--- src/rtl/id_ex_pipe_reg.sv ---
// ID/EX pipeline register with WB->ID write-through bypass, stall/flush
// handling and a saturating stall-cycle counter.
module id_ex_pipe_reg #(
    parameter int CTRL_W = 8,
    parameter int CNT_W  = 16
) (
    input  logic              clk,
    input  logic              rst_n,
    input  logic              stall,
    input  logic              flush,
    input  logic              id_valid,
    input  logic [4:0]        id_rs,
    input  logic [4:0]        id_rt,
    input  logic [4:0]        id_rd,
    input  logic [31:0]       id_rd1,
    input  logic [31:0]       id_rd2,
    input  logic [31:0]       id_imm,
    input  logic [CTRL_W-1:0] id_ctrl,
    input  logic              wb_reg_write,
    input  logic [4:0]        wb_wr,
    input  logic [31:0]       wb_wd,
    output logic              ex_valid,
    output logic [4:0]        ex_rs,
    output logic [4:0]        ex_rt,
    output logic [4:0]        ex_rd,
    output logic [31:0]       ex_a,
    output logic [31:0]       ex_b,
    output logic [31:0]       ex_imm,
    output logic [CTRL_W-1:0] ex_ctrl,
    output logic [CNT_W-1:0]  stall_cnt
);

    // A WB write to $0 is discarded by the register file, so it never forwards.
    logic        wb_live;
    logic        byp_a_hit, byp_b_hit;
    logic        ref_a_hit, ref_b_hit;
    logic [31:0] byp_a, byp_b;

    // Forwarding selects for the incoming operands and for a held instruction.
    always_comb begin
        wb_live   = wb_reg_write && (wb_wr != 5'd0);
        byp_a_hit = wb_live && (wb_wr == id_rs);
        byp_b_hit = wb_live && (wb_wr == id_rt);
        ref_a_hit = wb_live && (wb_wr == ex_rs);
        ref_b_hit = wb_live && (wb_wr == ex_rt);
        byp_a     = byp_a_hit ? wb_wd : id_rd1;
        byp_b     = byp_b_hit ? wb_wd : id_rd2;
    end

    // EX-side state: reset > flush > stall (hold with operand refresh) > load.
    always_ff @(posedge clk) begin
        if (!rst_n) begin
            ex_valid <= 1'b0;
            ex_rs    <= '0;
            ex_rt    <= '0;
            ex_rd    <= '0;
            ex_a     <= '0;
            ex_b     <= '0;
            ex_imm   <= '0;
            ex_ctrl  <= '0;
        end else if (flush) begin
            ex_valid <= 1'b0;
            ex_rs    <= '0;
            ex_rt    <= '0;
            ex_rd    <= '0;
            ex_a     <= '0;
            ex_b     <= '0;
            ex_imm   <= '0;
            ex_ctrl  <= '0;
        end else if (stall) begin
            // A held instruction must still see a write that retires under it.
            if (ref_a_hit) ex_a <= wb_wd;
            if (ref_b_hit) ex_b <= wb_wd;
        end else begin
            ex_valid <= id_valid;
            ex_rs    <= id_rs;
            ex_rt    <= id_rt;
            ex_rd    <= id_rd;
            ex_a     <= byp_a;
            ex_b     <= byp_b;
            ex_imm   <= id_imm;
            ex_ctrl  <= id_ctrl;
        end
    end

    // Saturating count of stalled cycles; a flush cycle does not count.
    always_ff @(posedge clk) begin
        if (!rst_n) begin
            stall_cnt <= '0;
        end else if (stall && !flush && (stall_cnt != {CNT_W{1'b1}})) begin
            stall_cnt <= stall_cnt + 1'b1;
        end
    end

endmodule

--- config.mk ---
export PLATFORM = ihp-sg13g2
export DESIGN_NAME = id_ex_pipe_reg
export DESIGN_NICKNAME = d
export VERILOG_FILES = /design/src/rtl/id_ex_pipe_reg.sv
export SDC_FILE = /design/constraint.sdc
export NUM_CORES = 1
export LEC_CHECK = 0
export BUFFER_PORTS_ARGS = -buffer_cell sg13g2_buf_2
export CAP_MARGIN = 10
export CORE_AREA = 18 18 171 174
export CTS_CLUSTER_SIZE = 6
export DETAILED_ROUTE_END_ITERATION = 8
export DIE_AREA = 0 0 189 192
export PLACE_DENSITY = 0.9
export SYNTH_ARGS = -nofsm -noshare
export SYNTH_HDL_FRONTEND = slang
export SYNTH_SLANG_ARGS = --single-unit
--- constraint.sdc ---
create_clock -name clk -period 2.8 [get_ports clk]
set_clock_uncertainty 0.05 [all_clocks]
set_input_delay 0.42 -clock clk [delete_from_list [all_inputs] [get_ports clk]]
set_output_delay 0.42 -clock clk [all_outputs]
set_load 0.01 [all_outputs]
==> results.toml, run 1 <==
[timing]
setup_violations = 0
rsz0062_at_grt = "no"
final.setup.tns_ns = 0
post-route-period-util_pct = 60.5
drv_slew = 0
fmax_mhz = 590
setup_slack_ns = 1.10
slew_headroom_pct = 85.3
drv_fanout = 1
worstMarginPinSlew_ns = 0.369
hold_viol_final = 0
min_period_ns = 1.70

[worst_setup_path]
critical_path_class = "primary input to register"
path_buf_inv = 4
required_ns = 2.99
crit_arrival_ns = 1.88
cp_slowest_cell = "nor4_2"
critPathTopFamily = "buffers and inverters"
critPathCaptureType = "register"
crit_start = "wb_wr[4]"
crit_chain = "buf_2 -> buf_1 -> nor4_2 -> a221oi_1 -> a21oi_2 -> buf_1 -> buf_1 -> a21oi_1 -> a21oi_1"
critical_path.most_common_cell = "buf_1"
cp_slowest_stage_delay_ns = 0.25
worstPathMaxFanout = 8
start_kind = "primary input"
timing.rr.start = "ex_rt[0]"

[drt]
drt_iter0_markers = 513
drcViolationCount = 0
wl_metal3_um = 15800
ant_nets = 0
via_per_inst = 5.53
wire_per_inst_um = 27.5
postRouteWirelength_um = 34500
metal2_length_um = 17300
wl_metal4_um = 1330
dr_total_vias = 6937
detail_route.first_pass.iterations = 4

[yosys]
syn_area_um2 = 12400
synth_area_leaders = "dfrbpq_1 54%, a21oi_1 12%, nand2_1 10%, o21ai_1 4.0%, xor2_1 3.0%"
yosysTopAreaCell = "dfrbpq_1"
synth_cells = 759
ys.flop_type = "dfrbpq_1"
synth_warnings = 1
synth_top_area_share_pct = 53.8
ys_ff_latch = 136
yosysSeqAreaShare_pct = 53.8
avgSynthCellArea_um2 = 16.3
synth.distinct_cells = 31

[clock_network]
cts.sinks = 136
htree_levels = 5
clk_latency_ns = 0.37
cts_repair_resize_count = 0
cts_setup_buffers = 0
cts-root-buf = "buf_8"
path_clk_slew_ns = 0.02
cts_buffers = 49
clock_path_buffers = 3
cts_tree = "done"
holdBufCountCts = 0

[floorplan]
die_h_um = 192
die_w_um = 189
design.die.area_um2 = 36300
io_pins = 298
core_area_um2 = 23700
well_tap_count = 0
initial_utilization_pct = 52.3
rows = 41

[placed_design]
portBuffers = 297
dpl.hpwl_um = 28200
gp_congestion = 0.608
dpl_worst_slack_ns = 0.777

[power_and_ir_drop]
switchingPower_uw = 968
power_density_nw_per_um2 = 317
p_clk_share_pct = 43.7
ir_drop_v = 0.00632
switching_share_pct = 17.5
p_leak_nw = 518
power.total_mw = 5.53
seqPwrFrac_pct = 49.4
intPower_mw = 4.56
comb_power_share_pct = 6.9

[finish]
syn_to_final_growth_pct = 41.0
diodes = 0
nets = 1411
layout_common_cells = "297 x buf_2, 173 x nand2_1, 162 x a21oi_1"
drive_gt1_share_pct = 28.0
final_common_cell = "buf_2"

[run_status]
outcome = "finished with violations"
violations = "max-fanout violations"

[flow_run]
cap_violations = 0

[grt]
grt_pass1_wl_um = 50700
grt_antenna_before_repair = 0
grt_max_degree = 17
grt.overflow.total = 0
grt_pass1_vias = 7065
grt_usage_pct = 12.5

[hold_path]
hp-start = "wb_wd[26]"
min_path_type = "primary input to register"
worst register-to-register path, stage by stage, from the launching register on:
cell and delay [ns]:
dfrbpq_1 0.21, xor2_1 0.13, nor4_1 0.25, a21o_1 0.25, buf_1 0.23, buf_1 0.23, o21ai_1 0.10, a21oi_1 0.10
layer usage:
metal | track usage [%] | part of all wire [%] | vias up
Metal3 | 20.0 | 46 | 222
Metal5 | 0 | 0.13 | -
Metal2 | 31.1 | 50 | 3140
Metal1 | - | - | 3566
Metal4 | 0.163 | 3.8 | 9
kinds of logic after synthesis:
family                 count (synthesis)  synth area share (%)
buffers and inverters                 73                  5.72
other                                  1                0.0586
AND/OR/NAND/NOR                      277                  18.5
XOR/XNOR                              28                  3.28
AO/OA/AOI/OAI                        244                  18.6
flip-flops                           136                  53.8
metrics by stage:
stage	hold WS (ns)	utilization (%)	area (µm²)	instances
global route	0.155	73.8	17500	1255
finish	0.177	73.8	17500	1255
global placement	0.236	67.2	15900	1198
CTS	0.157	73.8	17500	1255
detailed placement	0.242	67.2	15900	1198
floorplan	0.248	-	13400	894
power by group through the flow:
stage,sequential (mW),clock (mW),combinational (mW)
after detailed placement,2.75,0,0.369
after global placement,2.75,0,0.360
after CTS,2.73,2.42,0.371
after floorplan,2.76,0,0.183
final,2.73,2.42,0.380
after global routing,2.74,2.51,0.416
flip-flops by register name, indices dropped and copies added (netlist names):
register / count
ex_ctrl: 8
ex_a: 32
ex_valid: 1
stall_cnt: 16
ex_rs: 5
ex_rt: 5
ex_imm: 32
ex_rd: 5
ex_b: 32
cells in the mapped netlist, types with 4 or more instances:
cell,count
a21oi_2,4
or3_1,6
or2_1,4
a21o_1,4
dfrbpq_1,136
inv_1,8
and2_1,17
xor2_1,26
o21ai_1,55
nand2_1,173
a22oi_1,15
a221oi_1,4
nand4_1,4
nand2b_1,4
nor2_1,8
buf_4,8
buf_2,20
buf_8,6
nor2b_1,5
a21oi_1,162
nand3_1,21
nor3_1,13
buf_1,31
nor4_1,7
nand3b_1,10
final timing paths:
check	endpoint	slack, ns	cells after the start
setup / recovery	ex_b[3]	1.10	9
hold reg to reg	ex_imm[24]	0.25	2
setup reg to reg	ex_b[5]	1.12	7
hold / removal	ex_a[26]	0.18	3
layout make-up:
| type | instances | area, µm² |
|---|---|---|
| tie | 136 | 987 |
| multi-input combinational | 549 | 5000 |
| clock buffer | 49 | 1500 |
| timing repair buffer | 369 | 3220 |
| inverter | 8 | 43.5 |
| sequential | 136 | 6660 |
| clock inverter | 8 | 43.5 |
| fill | 1048 | 6200 |
(Power assumes the default switching activity.)
==> inputs of run 2 (changes only) <==
==> config.mk (replaced) <==
export PLATFORM = ihp-sg13g2
export DESIGN_NAME = id_ex_pipe_reg
export DESIGN_NICKNAME = d
export VERILOG_FILES = /design/src/rtl/id_ex_pipe_reg.sv
export SDC_FILE = /design/constraint.sdc
export NUM_CORES = 1
export LEC_CHECK = 0
export ABC_AREA = 1
export BUFFER_PORTS_ARGS = -buffer_cell sg13g2_buf_2
export CAP_MARGIN = 10
export CORE_AREA = 18 18 174 177
export CTS_CLUSTER_SIZE = 6
export DETAILED_ROUTE_END_ITERATION = 8
export DIE_AREA = 0 0 192 195
export PLACE_DENSITY = 0.85
export SYNTH_ARGS = -nofsm -noshare
export SYNTH_HDL_FRONTEND = slang
export SYNTH_SLANG_ARGS = --single-unit
==> constraint.sdc (replaced) <==
create_clock -name clk -period 1.7 [get_ports clk]
set_clock_uncertainty 0.05 [all_clocks]
set_input_delay 0.255 -clock clk [delete_from_list [all_inputs] [get_ports clk]]
set_output_delay 0.255 -clock clk [all_outputs]
set_load 0.01 [all_outputs]
==> run 2 against run 1 <==
Compared with the run above: the run still ends with max-fanout violations unresolved; count of clock-buffer cells in the layout stayed put; routed wire length grew 2.3%; global-route usage is 0.51 points lower; combinational power is 110% higher; critical path type is now register to register; largest power group unchanged; highest routed layer unchanged.
==> results.toml, run 2 <==
[drt]
postRouteWirelength_um = 35300
via_per_inst = 5.43
drt_iter0_markers = 411
drcViolationCount = 0
detail_route.first_pass.iterations = 4
dr_total_vias = 7212
wire_per_inst_um = 26.6
ant_nets = 0

[worst_setup_path]
critPathCaptureType = "register"
r2r_slack_ns = 0.03
cp_slowest_cell = "dfrbpq_2"
critical_path.most_common_cell = "nor3_2"
required_ns = 1.89
crit_arrival_ns = 1.86
worstPathMaxFanout = 6
start_kind = "register"
critical_path_class = "register to register"
cp_slowest_stage_delay_ns = 0.18
crit_chain = "nand2_2 -> nor3_2 -> nand4_1 -> nor3_2 -> nand4_1 -> nor3_2 -> nand3_1 -> buf_4 -> buf_8 -> nand3_1 -> nand2_1 -> nor2_2"
critPathTopFamily = "simple AND/OR/NAND/NOR gates"
path_buf_inv = 2

[clock_network]
clk_latency_ns = 0.37
path_clk_slew_ns = 0.02
cts_tree = "done"
clock_path_buffers = 3
cts-root-buf = "buf_8"
cts_buffers = 49
cts.sinks = 136
htree_levels = 5

[finish]
seqCellArea_um2 = 6670
final_common_cell = "buf_2"
multi_input_area_um2 = 4450
biggestRegsByFlops = "ex_a (32), ex_b (32), ex_imm (32)"
nets = 1484
diodes = 0
layout_common_cells = "314 x buf_2, 161 x a21oi_1, 136 x tiehi"
fillers = 989
drive_gt1_share_pct = 30.0
final_util_pct = 76.2
syn_to_final_growth_pct = 53.4

[placed_design]
dpl_worst_slack_ns = 0.0286
dpl.hpwl_um = 26700
portBuffers = 297
gp_congestion = 0.596

[grt]
grt_pass1_wl_um = 50800
grt_max_degree = 17
grt_pass1_vias = 7101
grt_usage_pct = 12.0
grt_antenna_before_repair = 0
grt.overflow.total = 0

[timing]
setup_violations = 0
hold_viol_final = 0
fmax_mhz = 599
rsz0062_at_grt = "yes"
final.setup.tns_ns = 0
post-route-period-util_pct = 98.2
drv_slew = 0
drv_fanout = 1
slew_headroom_pct = 89.4
min_period_ns = 1.67
worstMarginPinSlew_ns = 0.266
setup_slack_ns = 0.0308

[power_and_ir_drop]
power.total_mw = 9.32
p_leak_nw = 518
ir_drop_v = 0.0169
power_density_nw_per_um2 = 508

[yosys]
synth_warnings = 1
synth.most_common_cell = "a21oi_1"
synth_cells = 746
synth_common_cells = "162 x a21oi_1, 136 x dfrbpq_1, 112 x o21ai_1"
synth_area_leaders = "dfrbpq_1 56%, a21oi_1 12%, o21ai_1 8.5%, nand2_1 3.8%, buf_1 3.3%"
ys_ff_latch = 136
synth.distinct_cells = 25
yosysSeqAreaShare_pct = 55.7
yosysTopAreaCell = "dfrbpq_1"
synth_top_area_share_pct = 55.7
avgSynthCellArea_um2 = 16.0
ys.flop_type = "dfrbpq_1"
syn_area_um2 = 12000

[floorplan]
well_tap_count = 0
core_area_um2 = 24100
io_pins = 298
design.die.area_um2 = 37400
rows = 41
initial_utilization_pct = 49.7
die_h_um = 195
die_w_um = 192

[flow_run]
cap_violations = 0

[run_status]
violations = "max-fanout violations"
outcome = "finished with violations"

[hold_path]
min_path_type = "primary input to register"
run 2: logic make-up (layout without fill, tap and decap cells):
| group | Yosys count | after routing | synth area share (%) |
|---|---|---|---|
| buffers and inverters | 134 | 581 | 7.34 |
| flip-flops | 136 | 136 | 55.7 |
| AND/OR/NAND/NOR | 150 | 150 | 10.6 |
| AO/OA/AOI/OAI | 294 | 294 | 22.6 |
| other | 1 | 136 | 0.0606 |
| XOR/XNOR | 31 | 31 | 3.76 |
run 2: cell type report:
cell class / instances / share of cell area [%]
repair buffers: 449 / 23.3
tie cells: 136 / 5.37
clock inverters: 8 / 0.237
multi-input cells: 475 / 24.2
inverters: 75 / 2.30
flip-flops and latches: 136 / 36.3
clock buffers: 49 / 8.19
run 2: metrics by stage:
stage	instance area (µm²)	std cells	hold WS [ns]
after global placement	16000	1220	0.245
final	18400	1328	0.0118
after detailed placement	16000	1220	0.252
after global routing	18400	1328	0.00206
after floorplan	13000	881	0.260
after CTS	18100	1310	0.0000925
run 2: worst paths after layout:
path,from,end,depth (start not counted)
setup / recovery,stall_cnt[0],stall_cnt[4],12
hold / removal,id_rd[2],ex_rd[2],3
setup reg to reg,stall_cnt[0],stall_cnt[4],12
hold reg to reg,stall_cnt[3],stall_cnt[3],2
run 2: power breakdown:
part           internal, mW  total [mW]  switching (mW)
combinational         0.354       0.789           0.435
clock                  2.80        3.98            1.18
sequential             4.50        4.55          0.0551
total                  7.65        9.32            1.67
run 2: tightest hold or removal path: cells and delay by family:
| kind | cells | cell delay [ns] |
|---|---|---|
| compound gates | 1 | 0.05 |
| buf+inv | 2 | 0.09 |
run 2: per-layer routing:
layer / global-route usage [%] / wire, µm / part of all wire (%)
Metal2: 29.5 / 17900 / 51
Metal3: 19.3 / 15900 / 45
Metal4: 0.0349 / 1460 / 4.1
Metal5: 0 / 103 / 0.29
run 2: timing repair:
item | 4_1_cts | 5_1_grt
hold buffers | 33 | 7
setup buffers | 0 | 11
setup endpoints to repair | 0 | 7
resized for setup | 0 | 13
endpoints found under the hold margin | 33 | 7
==> inputs of run 3 (changes only) <==
--- a/config.mk
+++ b/config.mk
@@ -6,13 +6,14 @@
 export NUM_CORES = 1
 export LEC_CHECK = 0
 export ABC_AREA = 1
-export BUFFER_PORTS_ARGS = -buffer_cell sg13g2_buf_2
+export BUFFER_PORTS_ARGS = -buffer_cell sg13g2_buf_4
 export CAP_MARGIN = 10
 export CORE_AREA = 18 18 174 177
 export CTS_CLUSTER_SIZE = 6
 export DETAILED_ROUTE_END_ITERATION = 8
 export DIE_AREA = 0 0 192 195
 export PLACE_DENSITY = 0.85
+export SETUP_SLACK_MARGIN = 0.02
 export SYNTH_ARGS = -nofsm -noshare
 export SYNTH_HDL_FRONTEND = slang
 export SYNTH_SLANG_ARGS = --single-unit
==> run 3 against run 2 <==
Compared with the run above: core utilization increased by 7.4 points; combinational power increased by 23%; non-clock buffer count increased by 8; critical path depth increased by 2; final cell count increased by 0.60%; the flow finishes with violations (max-fanout violations, negative setup slack); worst hold slack improved by 0.0018 ns; power increased by 2.5%; final area increased by 9.7%; fmax decreased by 8.4%; sequential power about the same; die area unchanged; largest power group unchanged; flip-flop and latch count unchanged.
==> results.toml, run 3 (synthesis gave the netlist of run 2 again) <==
[timing]
setup_violations = 14
worstMarginPinSlew_ns = 0.197
drv_slew = 0
hold_slack_ns = 0.0136
min_period_ns = 1.82
hold_viol_final = 0
rsz0062_at_grt = "yes"
fmax_mhz = 548
post-route-period-util_pct = 107
drv_fanout = 1
setup_slack_ns = -0.123
slew_headroom_pct = 92.2

[finish]
biggestRegsByFlops = "ex_a (32), ex_b (32), ex_imm (32)"
final_common_cell = "buf_4"
fillers = 782
multi_input_area_um2 = 4480
nets = 1492
layout_common_cells = "298 x buf_4, 158 x a21oi_1, 136 x tiehi"
seqCellArea_um2 = 6670
drive_gt1_share_pct = 29.7
final_util_pct = 83.6
syn_to_final_growth_pct = 68.3
final_cells = 1336
diodes = 0

[worst_setup_path]
required_ns = 1.91
critPathCaptureType = "register"
crit_arrival_ns = 2.03
critical_path_class = "register to register"
worstPathMaxFanout = 7
start_kind = "register"

[grt]
grt.overflow.total = 0
grt_pass1_vias = 7460
grt_antenna_before_repair = 0
grt_usage_pct = 14.0
grt_max_degree = 17
grt_pass1_wl_um = 58800

[drt]
ant_nets = 0
dr_total_vias = 7692
drt_iter0_markers = 743
postRouteWirelength_um = 41300
via_per_inst = 5.76
drcViolationCount = 0
wire_per_inst_um = 30.9
detail_route.first_pass.iterations = 5

[placed_design]
gp_congestion = 0.588
portBuffers = 297
dpl.hpwl_um = 28800
dp_cells = 1221

[clock_network]
clock_path_buffers = 3
cts_buffers = 49
path_clk_slew_ns = 0.03
clk_latency_ns = 0.38
cts-root-buf = "buf_8"
cts_tree = "done"
cts.sinks = 136
htree_levels = 5

[flow_run]
cap_violations = 0

[floorplan]
die_h_um = 195
well_tap_count = 0
io_pins = 298
core_area_um2 = 24100
design.die.area_um2 = 37400
rows = 41
initial_utilization_pct = 49.7
die_w_um = 192

[hold_path]
min_path_type = "primary input to register"

[power_and_ir_drop]
ir_drop_v = 0.0130
power_density_nw_per_um2 = 474
p_leak_nw = 474
power.total_mw = 9.56

[run_status]
violations = "max-fanout violations, negative setup slack"
outcome = "finished with violations"
==> run 3: changes by cell type in the layout (fill, tap and decap cells not counted), sizes merged <==
cell	delta
buf	-3
dlygate4sd3	+11
==> run 3: repair_timing <==
action                                  CTS  global route
hold buffers                             45             6
setup buffers                             0             8
endpoints found under the hold margin    46             6
endpoints found under the setup margin    1            14
cloned                                    0             0
pin swaps                                 0             8
gates resized for setup                   0            20
==> run 3: layout make-up <==
class,count,share of cell area (%)
flip-flops and latches,136,33.1
tie cells,136,4.90
clock inverters,8,0.216
repair buffers,457,30.0
multi-input cells,475,22.2
clock buffers,49,7.47
inverters,75,2.10
==> run 3: metal layers <==
metal   routed length (µm)  GRT usage (%)
Metal4                3110          0.837
Metal5                 430          0.348
Metal2               20600           36.0
Metal3               17100           20.6
==> run 3: metrics by stage <==
stage               setup TNS, ns  instance area (µm²)  setup WS [ns]
floorplan                       0                13000         0.0160
global placement                0                17600          0.174
detailed placement              0                17600         0.0828
CTS                             0                19900         0.0355
global route                -2.39                20100         -0.214
finish                      -1.00                20100         -0.123
==> run 3: worst paths after layout <==
path / from / slack [ns] / end / depth (start not counted)
worst max-delay path: stall_cnt[1] / -0.12 / stall_cnt[2] / 14
worst min-delay path: id_imm[19] / 0.01 / ex_imm[19] / 3
worst max register to register: stall_cnt[1] / -0.12 / stall_cnt[2] / 14
worst min register to register: ex_imm[15] / 0.27 / ex_imm[15] / 2
==> run 3: power by group <==
group          internal, mW  switching, mW
clock network          2.80           1.22
logic                 0.498          0.475
registers              4.50         0.0637
total                  7.80           1.76
==> run 3: critical path, cell delays in order (launching register included) <==
cell	delay, ns
dfrbpq_2	0.19
nand2_2	0.07
nor3_2	0.14
nand4_1	0.14
buf_2	0.12
nor3_2	0.09
nand4_1	0.16
nor3_2	0.16
nand3_1	0.14
buf_1	0.10
nand2_2	0.08
inv_8	0.06
buf_8	0.08
nor2_2	0.07
nor2_2	0.05
